**src/rtl/fp_align_addsub.sv**
```systemverilog
// Front end of the binary32 adder/subtractor: unpack, swap, align and magnitude add/sub.
// Two-stage valid/ready pipeline with full backpressure; specials collapse to a fixed NaN marker.
module fp_align_addsub (
    input  logic        clk,
    input  logic        rst,
    input  logic        in_valid,
    output logic        in_ready,
    input  logic [31:0] A,
    input  logic [31:0] B,
    input  logic        sub,
    output logic        out_valid,
    input  logic        out_ready,
    output logic        sign,
    output logic [7:0]  pre_E,
    output logic [23:0] pre_M,
    output logic        OV,
    output logic        op
);

    logic        adv1, adv2;
    logic [7:0]  ea, eb;
    logic [23:0] ma, mb;
    logic        a_big, special, b_sign_eff;

    logic        s1_valid, s1_sign, s1_eop, s1_special;
    logic [7:0]  s1_e, s1_d;
    logic [23:0] s1_ml, s1_ms;

    logic [23:0] ms_al;
    logic [24:0] sum;
    logic        nxt_sign;

    assign adv2     = !out_valid || out_ready;
    assign adv1     = !s1_valid || adv2;
    assign in_ready = adv1;

    // NOTE: every always_comb output gets a value on every path, so no latch is inferred.
    always_comb begin
        ea         = A[30:23];
        eb         = B[30:23];
        ma         = (ea != 8'd0) ? {1'b1, A[22:0]} : 24'd0;
        mb         = (eb != 8'd0) ? {1'b1, B[22:0]} : 24'd0;
        b_sign_eff = B[31] ^ sub;
        a_big      = (ea > eb) || ((ea == eb) && (ma >= mb));
        special    = (ea == 8'hFF) || (eb == 8'hFF);
    end

    // NOTE: sequential state uses non-blocking assignments so both stages sample pre-edge values.
    always_ff @(posedge clk) begin
        if (rst) begin
            s1_valid   <= 1'b0;
            s1_sign    <= 1'b0;
            s1_eop     <= 1'b0;
            s1_special <= 1'b0;
            s1_e       <= 8'd0;
            s1_d       <= 8'd0;
            s1_ml      <= 24'd0;
            s1_ms      <= 24'd0;
        end else if (adv1) begin
            s1_valid <= in_valid;
            if (in_valid) begin
                s1_eop     <= sub ^ A[31] ^ B[31];
                s1_special <= special;
                s1_sign    <= a_big ? A[31] : b_sign_eff;
                s1_e       <= a_big ? ea : eb;
                s1_d       <= a_big ? (ea - eb) : (eb - ea);
                s1_ml      <= a_big ? ma : mb;
                s1_ms      <= a_big ? mb : ma;
            end
        end
    end

    // Alignment drops shifted-out bits; there is no guard/round/sticky.
    always_comb begin
        ms_al    = (s1_d >= 8'd24) ? 24'd0 : (s1_ms >> s1_d);
        sum      = s1_eop ? ({1'b0, s1_ml} - {1'b0, ms_al})
                          : ({1'b0, s1_ml} + {1'b0, ms_al});
        nxt_sign = (s1_eop && (sum[23:0] == 24'd0)) ? 1'b0 : s1_sign;
    end

    always_ff @(posedge clk) begin
        if (rst) begin
            out_valid <= 1'b0;
            sign      <= 1'b0;
            pre_E     <= 8'd0;
            pre_M     <= 24'd0;
            OV        <= 1'b0;
            op        <= 1'b0;
        end else if (adv2) begin
            out_valid <= s1_valid;
            if (s1_valid) begin
                if (s1_special) begin
                    sign  <= 1'b0;
                    pre_E <= 8'hFF;
                    pre_M <= 24'hC00000;
                    OV    <= 1'b0;
                    op    <= 1'b0;
                end else begin
                    sign  <= nxt_sign;
                    pre_E <= s1_e;
                    pre_M <= sum[23:0];
                    OV    <= s1_eop ? 1'b0 : sum[24];
                    op    <= s1_eop;
                end
            end
        end
    end

endmodule

```
**config.mk**
```make
export PLATFORM = ihp-sg13g2
export DESIGN_NAME = fp_align_addsub
export DESIGN_NICKNAME = d
export VERILOG_FILES = /design/src/rtl/fp_align_addsub.sv
export SDC_FILE = /design/constraint.sdc
export NUM_CORES = 1
export LEC_CHECK = 0
export ABC_CLOCK_PERIOD_IN_PS = 4850
export BUFFER_PORTS_ARGS = -buffer_cell sg13g2_buf_2
export CELL_PAD_IN_SITES_DETAIL_PLACEMENT = 2
export CELL_PAD_IN_SITES_GLOBAL_PLACEMENT = 2
export CORE_MARGIN = 22
export CORE_UTILIZATION = 39
export DETAILED_ROUTE_END_ITERATION = 6
export GPL_ROUTABILITY_DRIVEN = 0
export PLACE_DENSITY = 0.94
export SLEW_MARGIN = 20
export SYNTH_ARGS = -nofsm -noshare
export SYNTH_HDL_FRONTEND = slang
export SYNTH_SLANG_ARGS = --single-unit
```
**constraint.sdc**
```tcl
create_clock -name clk -period 4.85 [get_ports clk]
set_clock_uncertainty 0.2 [all_clocks]
set_input_delay 0.97 -clock clk [delete_from_list [all_inputs] [get_ports clk]]
set_output_delay 0.97 -clock clk [all_outputs]
set_load 0.01 [all_outputs]
```
**ihp-sg13g2_excerpts/config.mk**
```make
# Some lines of ihp-sg13g2/config.mk
# A value set with ?= is a default, which the design's own settings replace.
export DONT_USE_CELLS += \
sg13g2_lgcp_1 \
sg13g2_sighold \
sg13g2_slgcp_1 \
sg13g2_dfrbp_2
export MIN_ROUTING_LAYER    ?= Metal2
export MAX_ROUTING_LAYER    ?= Metal5
```
**ihp-sg13g2_excerpts/tech.lef**
```lef
# Some lines of ihp-sg13g2/lef/sg13g2_tech.lef
LAYER Metal1
  TYPE ROUTING ;
  DIRECTION HORIZONTAL ;
  PITCH 0.42 ;
  WIDTH 0.16 ;
END Metal1
LAYER Metal2
  TYPE ROUTING ;
  DIRECTION VERTICAL ;
  PITCH 0.48 ;
  WIDTH 0.20 ;
END Metal2
LAYER Metal3
  TYPE ROUTING ;
  DIRECTION HORIZONTAL ;
  PITCH 0.42 ;
  WIDTH 0.20 ;
END Metal3
LAYER Metal4
  TYPE ROUTING ;
  DIRECTION VERTICAL ;
  PITCH 0.48 ;
  WIDTH 0.20 ;
END Metal4
LAYER Metal5
  TYPE ROUTING ;
  DIRECTION HORIZONTAL ;
  PITCH 0.42 ;
  WIDTH 0.20 ;
END Metal5
# Some lines of ihp-sg13g2/lef/sg13g2_stdcell.lef
SITE CoreSite
  CLASS CORE ;
  SIZE 0.48 BY 3.78 ;
END CoreSite
```
**ihp-sg13g2_excerpts/setRC.tcl**
```tcl
# Some lines of ihp-sg13g2/setRC.tcl
# Resistance in kohm and capacitance in pF, per um of wire. Final timing uses extracted values instead.
set_layer_rc -layer Metal2 -resistance 2.53519E-03 -capacitance 1.69121E-04
set_layer_rc -layer Metal3 -resistance 1.54329E-03 -capacitance 1.82832E-04
set_layer_rc -layer Metal4 -resistance 6.31424E-04 -capacitance 1.66454E-04
set_layer_rc -layer Metal5 -resistance 6.84051E-04 -capacitance 8.57431E-05
set_wire_rc -signal -resistance 2.07259E-03 -capacitance 1.73072E-04
set_wire_rc -clock -resistance 2.48603E-03 -capacitance 1.44812E-04
```
**ihp-sg13g2_excerpts/cells.lib**
```liberty
/* An excerpt, not the whole library; the values are those that the flow read. Cells: for some kinds
   of gate, the type with the most instances after synthesis. It also covers part of the worst setup
   path after synthesis. Delay tables are given for some arcs of that path, cut to the rows and
   columns near its slews and loads. Everything else is left out. */
/* ihp-sg13g2/lib/sg13g2_stdcell_typ_1p20V_25C.lib */
library (sg13g2_stdcell_typ_1p20V_25C) {
  delay_model : table_lookup;
  capacitive_load_unit (1,pf);
  leakage_power_unit : "1pW";
  time_unit : "1ns";
  voltage_unit : "1V";
  nom_temperature : 25;
  nom_voltage : 1.2;
  operating_conditions (sg13g2_stdcell_typ_1p20V_25C) {
    process : 1;
    temperature : 25;
    voltage : 1.2;
  }
  lu_table_template (TIMING_DELAY_7x7ds1) {
    variable_1 : input_net_transition;
    variable_2 : total_output_net_capacitance;
  }
  cell (sg13g2_a21oi_1) {
    area : 9.072;
    cell_leakage_power : 114.477;
    pin (Y) {
      direction : "output";
      function : "!((A1*A2)+B1)";
      timing () {
        related_pin : "A2";
        timing_sense : negative_unate;
        timing_type : combinational;
        cell_rise (TIMING_DELAY_7x7ds1) {
          index_1 ("0.0186, 0.0966, 0.174");
          index_2 ("0.001, 0.0234, 0.039");
          values ( \
            "0.0549455, 0.186451, 0.276798", \
            "0.0831245, 0.219637, 0.310125", \
            "0.100136, 0.247476, 0.338835" \
          );
        }
      }
    }
    pin (A1) {
      direction : "input";
      capacitance : 0.00301392;
    }
    pin (A2) {
      direction : "input";
      capacitance : 0.00304949;
    }
    pin (B1) {
      direction : "input";
      capacitance : 0.00287829;
    }
  }
  cell (sg13g2_buf_1) {
    area : 7.2576;
    pin (X) {
      direction : "output";
      function : "A";
      timing () {
        related_pin : "A";
        timing_sense : positive_unate;
        timing_type : combinational;
        cell_fall (TIMING_DELAY_7x7ds1) {
          index_1 ("0.0186, 0.0966");
          index_2 ("0.001, 0.0234, 0.039");
          values ( \
            "0.0526983, 0.107891, 0.142774", \
            "0.0854813, 0.142136, 0.177085" \
          );
        }
      }
    }
    pin (A) {
      direction : "input";
      capacitance : 0.00226339;
    }
  }
  cell (sg13g2_nand2_1) {
    area : 7.2576;
    cell_leakage_power : 81.2456;
    pin (Y) {
      direction : "output";
      function : "!(A*B)";
    }
    pin (A) {
      direction : "input";
      capacitance : 0.00288593;
    }
    pin (B) {
      direction : "input";
      capacitance : 0.00297812;
    }
  }
  cell (sg13g2_nor2_1) {
    area : 7.2576;
    cell_leakage_power : 82.9235;
    pin (Y) {
      direction : "output";
      function : "!(A+B)";
      timing () {
        related_pin : "A";
        timing_sense : negative_unate;
        timing_type : combinational;
        cell_rise (TIMING_DELAY_7x7ds1) {
          index_1 ("0.0186, 0.0966");
          index_2 ("0.0234, 0.039");
          values ( \
            "0.172917, 0.262696", \
            "0.20404, 0.294121" \
          );
        }
      }
    }
    pin (A) {
      direction : "input";
      capacitance : 0.00304068;
    }
    pin (B) {
      direction : "input";
      capacitance : 0.00291906;
    }
  }
  cell (sg13g2_o21ai_1) {
    area : 9.072;
    pin (Y) {
      direction : "output";
      function : "!((A1+A2)*B1)";
      timing () {
        related_pin : "A2";
        timing_sense : negative_unate;
        timing_type : combinational;
        cell_rise (TIMING_DELAY_7x7ds1) {
          index_1 ("0.0186, 0.0966");
          index_2 ("0.001, 0.0234");
          values ( \
            "0.0584838, 0.216364", \
            "0.0878974, 0.251992" \
          );
        }
      }
    }
    pin (A1) {
      direction : "input";
      capacitance : 0.00337155;
    }
    pin (A2) {
      direction : "input";
      capacitance : 0.0033406;
    }
    pin (B1) {
      direction : "input";
      capacitance : 0.00320963;
    }
  }
  cell (sg13g2_or2_1) {
    area : 9.072;
    pin (X) {
      direction : "output";
      function : "(A+B)";
      timing () {
        related_pin : "B";
        timing_sense : positive_unate;
        timing_type : combinational;
        cell_rise (TIMING_DELAY_7x7ds1) {
          index_1 ("0.0186, 0.0966");
          index_2 ("0.001, 0.0234, 0.039");
          values ( \
            "0.0521907, 0.117816, 0.161141", \
            "0.0863646, 0.152687, 0.196159" \
          );
        }
      }
    }
    pin (A) {
      direction : "input";
      capacitance : 0.00246875;
    }
    pin (B) {
      direction : "input";
      capacitance : 0.00229712;
    }
  }
}
```
Cells and area after synthesis, for the excerpt's cell types --
Instances and area:
- nor2_1 | number 219, area of all instances 1589.4 µm²
- nand2_1 | number 136, area of all instances 987.0 µm²
- a21oi_1 | number 127, area of all instances 1152.1 µm²
- buf_1 | number 109, area of all instances 791.1 µm²
- o21ai_1 | number 74, area of all instances 671.3 µm²
- or2_1 | number 24, area of all instances 217.7 µm²
- other types (33) | number 733, area of all instances 12964.2 µm²
- total | number 1422, area of all instances 18372.9 µm²

Slew, load and delay along the worst setup path after synthesis --
Ideal clock, no wire load.
Launch: path kind input -> register, arrival at the input port 0.9700 ns
Arc by arc:
- buf_1 | timing arc A to X, edges fall to fall, input transition 0.0000 ns, load 0.0249 pF, cell delay 0.1030 ns
- or4_1 | timing arc A to X, edges fall to fall, input transition 0.0841 ns, load 0.0022 pF, cell delay 0.2131 ns
- buf_1 | timing arc A to X, edges fall to fall, input transition 0.0398 ns, load 0.0154 pF, cell delay 0.0973 ns
- nor2_1 | timing arc A to Y, edges fall to rise, input transition 0.0567 ns, load 0.0260 pF, cell delay 0.2032 ns
- a22oi_1 | timing arc A1 to Y, edges rise to fall, input transition 0.2291 ns, load 0.0059 pF, cell delay 0.1360 ns
- a221oi_1 | timing arc A1 to Y, edges fall to rise, input transition 0.0958 ns, load 0.0030 pF, cell delay 0.1527 ns
- nor3_1 | timing arc A to Y, edges rise to fall, input transition 0.1085 ns, load 0.0088 pF, cell delay 0.0861 ns
- nand3_1 | timing arc C to Y, edges fall to rise, input transition 0.0584 ns, load 0.0031 pF, cell delay 0.0536 ns
- nand3_1 | timing arc B to Y, edges rise to fall, input transition 0.0403 ns, load 0.0030 pF, cell delay 0.0728 ns
- a21oi_1 | timing arc A2 to Y, edges fall to rise, input transition 0.0580 ns, load 0.0024 pF, cell delay 0.0772 ns
- or2_1 | timing arc B to X, edges rise to rise, input transition 0.0503 ns, load 0.0046 pF, cell delay 0.0766 ns
- nor2b_1 | timing arc B_N to Y, edges rise to rise, input transition 0.0304 ns, load 0.0065 pF, cell delay 0.1091 ns
- o21ai_1 | timing arc A2 to Y, edges rise to fall, input transition 0.0830 ns, load 0.0030 pF, cell delay 0.0676 ns
- a22oi_1 | timing arc B2 to Y, edges fall to rise, input transition 0.0378 ns, load 0.0030 pF, cell delay 0.0676 ns
- a21oi_1 | timing arc A1 to Y, edges rise to fall, input transition 0.0691 ns, load 0.0032 pF, cell delay 0.0683 ns
- o21ai_1 | timing arc A2 to Y, edges fall to rise, input transition 0.0478 ns, load 0.0031 pF, cell delay 0.0845 ns
- a21oi_1 | timing arc A2 to Y, edges rise to fall, input transition 0.0715 ns, load 0.0032 pF, cell delay 0.0729 ns
- o21ai_1 | timing arc A2 to Y, edges fall to rise, input transition 0.0446 ns, load 0.0023 pF, cell delay 0.0775 ns
- buf_1 | timing arc A to X, edges rise to rise, input transition 0.0635 ns, load 0.0318 pF, cell delay 0.1585 ns
- buf_1 | timing arc A to X, edges rise to rise, input transition 0.1379 ns, load 0.0482 pF, cell delay 0.2298 ns
- buf_1 | timing arc A to X, edges rise to rise, input transition 0.2039 ns, load 0.0432 pF, cell delay 0.2321 ns
- mux2_1 | timing arc S to X, edges rise to fall, input transition 0.1842 ns, load 0.0028 pF, cell delay 0.2007 ns
- nor2_1 | timing arc B to Y, edges fall to rise, input transition 0.0361 ns, load 0.0030 pF, cell delay 0.0525 ns
- nor3_1 | timing arc C to Y, edges rise to fall, input transition 0.0523 ns, load 0.0014 pF, cell delay 0.0352 ns
At the end point: arrival time 3.6980 ns, data required time 4.5244 ns, path slack 0.8263 ns

==> flow_metrics.env <==
export IMPL_status="finished with violations"
export IMPL_violations="fanout limit"
export IMPL_wl_um=57900
export IMPL_rsz0062_at_grt="false"
export IMPL_ctsHoldBuffers=0
export IMPL_numCtsBuffers=17
export IMPL_setup_viol=0
export IMPL_period_needed_ns=4.53
export IMPL_end_kind="flip-flop"
export IMPL_wire_per_inst_um=35.4
export IMPL_cts_tree="done"
export IMPL_crit_slowest_cell="and4_1"
export IMPL_ys_ff_latch=104
export IMPL_clock_sinks=104
export IMPL_io_pins=106
export IMPL_clk_pin_slew_ns=0.03
export IMPL_vdd_drop_max_mv=8.63
export IMPL_grt_pass1_vias=11381
export IMPL_drv_fanout=1
export IMPL_layout_commonest_cell="nor2_1"
export IMPL_vias=11260
export IMPL_yosysSeqAreaShare_pct=27.7
export IMPL_power_total_uw=3400
export IMPL_slew_headroom_pct=74.8
export IMPL_final_nets=1697
export IMPL_dr_pass1_iters=5
export IMPL_portBuffers=105
export IMPL_hold_path_class="reg2reg"
export IMPL_maxSlewViolCount=0
export IMPL_worstMarginPinSlew_ns=0.632
export IMPL_syn_area_per_cell_sq_um=12.9
export IMPL_period_share_pct=93.4
export IMPL_power_density_nw_per_um2=166
export IMPL_dpl_hpwl_um=45300
export IMPL_synth_distinct_cells=39
export IMPL_crit_arrival_ns=4.50
export IMPL_ys_warn_count=1
export IMPL_cp_max_fo=8
export IMPL_synth_flop_cell="dfrbpq_1"
export IMPL_critPathLaunchType="flip-flop"
export IMPL_tns_ns=0
export IMPL_ant_nets=0
export IMPL_antenna_found_initial=0
export IMPL_fmax_mhz=221
export IMPL_dieWidth_um=261
export IMPL_p_leak_uw=1.68
export IMPL_critPathKind="reg2reg"
export IMPL_synth_top_area_share_pct=27.7
export IMPL_drive_gt1_share_pct=9.00
export IMPL_cts_max_path_buffers=2
export IMPL_syn_to_final_growth_pct=11.7
export IMPL_synth_area_sq_um=18400
export IMPL_root_buffer="buf_8"
export IMPL_grt_max_degree=17
export IMPL_path_cells="buf_2, mux2_1, nand3_1, a21oi_2, nor4_2, and4_1, nand3_1, and2_1, a221oi_1, a22oi_1, a221oi_1, nor2_1, a221oi_1, or2_1, a221oi_1, nor4_2, buf_2, a21oi_1, or3_1, a221oi_1, a221oi_1"
export IMPL_core_rowCount=57
export IMPL_worstPathRequired_ns=4.82
export IMPL_drv_cap=0
export IMPL_initial_core_util_pct=39.3
export IMPL_antennaDiodeCount=0
export IMPL_die_area_sq_um=68100
export IMPL_hold_violations=0
export IMPL_first_iter_violations=897
export IMPL_cts_resized=0
export IMPL_final_cell_mix="nor2_1 (219), nand2_1 (136), a21oi_1 (127)"
export IMPL_gr_total_overflow=0
export IMPL_post_cts_setup_buffers=0
export IMPL_synth_area_top_cells="dfrbpq_1 (28%), mux2_1 (8.7%), nor2_1 (8.7%)"
export IMPL_htree_levels=4
export IMPL_cp_common_cell="a221oi_1"
export IMPL_clkLatencyLatePin_ns=0.31
export IMPL_die_h_um=261
export IMPL_grt_use_total_pct=11.2
export IMPL_synth_top_area_cell="dfrbpq_1"
export IMPL_fin_util_pct=43.9
export IMPL_drcViolationCount=0
export IMPL_vias_per_cell=6.89
export IMPL_syn_inst=1422
export IMPL_taps=0
export IMPL_core_area_sq_um=46700
export IMPL_grt_pass1_wl_um=88400
export IMPL_cpPeakStageDelay_ns=0.32
## critical path, delay by kind of cell, from the launching register on
family	cells	cell delay [ns]
compound gates	9	1.66
buf+inv	2	0.35
flops	1	0.31
mux	1	0.21
simple gates	9	1.66
## final cells by class
class                   count  area (sq um)
flip-flops and latches    104          5090
inverters                  41           223
multi-input cells        1140         11800
clock inverters             8          43.5
clock buffers              17           749
repair buffers            220          1840
tie cells                 104           755
fillers                  3310         26200
## sequential cells by signal, summed over array words and instances (netlist names)
| register | count |
|---|---|
| pre_E | 8 |
| s1_valid | 1 |
| s1_special | 1 |
| s1_sign | 1 |
| OV | 1 |
| op | 1 |
| s1_eop | 1 |
| out_valid | 1 |
| s1_ms | 24 |
| sign | 1 |
| pre_M | 24 |
| s1_e | 8 |
| s1_d | 8 |
| s1_ml | 24 |
## power breakdown
part           switching, uW  internal (uW)  total, uW
logic                    784            504       1290
clock network            285            500        786
registers               62.4           1260       1320
## per-layer routing
metal	routed length, um	global-route usage (%)
Metal3	22900	15.3
Metal4	3340	0.592
Metal2	31600	30.6
Metal5	23	0
## cells by family (layout without fill, tap and decap cells)
logic type             count (synthesis)  in the layout  synth area share, %
AND/OR/NAND/NOR                      694            694                 32.7
AO/OA/AOI/OAI                        278            278                 15.0
buffers and inverters                177            286                 7.92
flip-flops                           104            104                 27.7
multiplexers                         101            101                 11.3
XOR/XNOR                              67             67                 5.29
other                                  1            104               0.0395
## stage by stage
step / cell area (sq um) / hold WS (ns) / cells / setup WS [ns]
floorplan: 19100 / 0.0737 / 1525 / 0.826
global placement: 19700 / 0.0841 / 1607 / 0.439
detailed placement: 19700 / 0.102 / 1607 / 0.214
CTS: 20500 / 0.113 / 1632 / 0.237
global route: 20500 / 0.123 / 1634 / 0.0230
finish: 20500 / 0.109 / 1634 / 0.318
## cells in the mapped netlist (2+ instances only)
master / n
dfrbpq_1: 104
or4_1: 5
nand2b_1: 23
xnor2_1: 45
nor4_2: 5
buf_16: 2
nor3_2: 2
and3_1: 14
buf_8: 7
nor2b_1: 20
mux4_1: 12
nor2_1: 219
buf_1: 109
nand2_1: 136
xor2_1: 22
nand4_1: 17
nor4_1: 14
buf_2: 14
o21ai_1: 74
mux2_1: 88
a21o_1: 15
nor3_1: 76
a221oi_1: 20
and4_1: 11
a22oi_1: 41
buf_4: 4
and2_1: 46
nand3_1: 59
or3_1: 10
inv_1: 41
or2_1: 24
nand3b_1: 10
a21oi_1: 127
## path summary, 6_finish.rpt
path | startpoint | slack (ns) | depth (start not counted) | endpoint
max | s1_d[0] | 0.32 | 21 | pre_M[23]
max reg2reg | s1_d[0] | 0.32 | 21 | pre_M[23]
min reg2reg | pre_M[18] | 0.11 | 2 | pre_M[18]
min | pre_M[18] | 0.11 | 2 | pre_M[18]
Power figures use the tool's default switching activity.
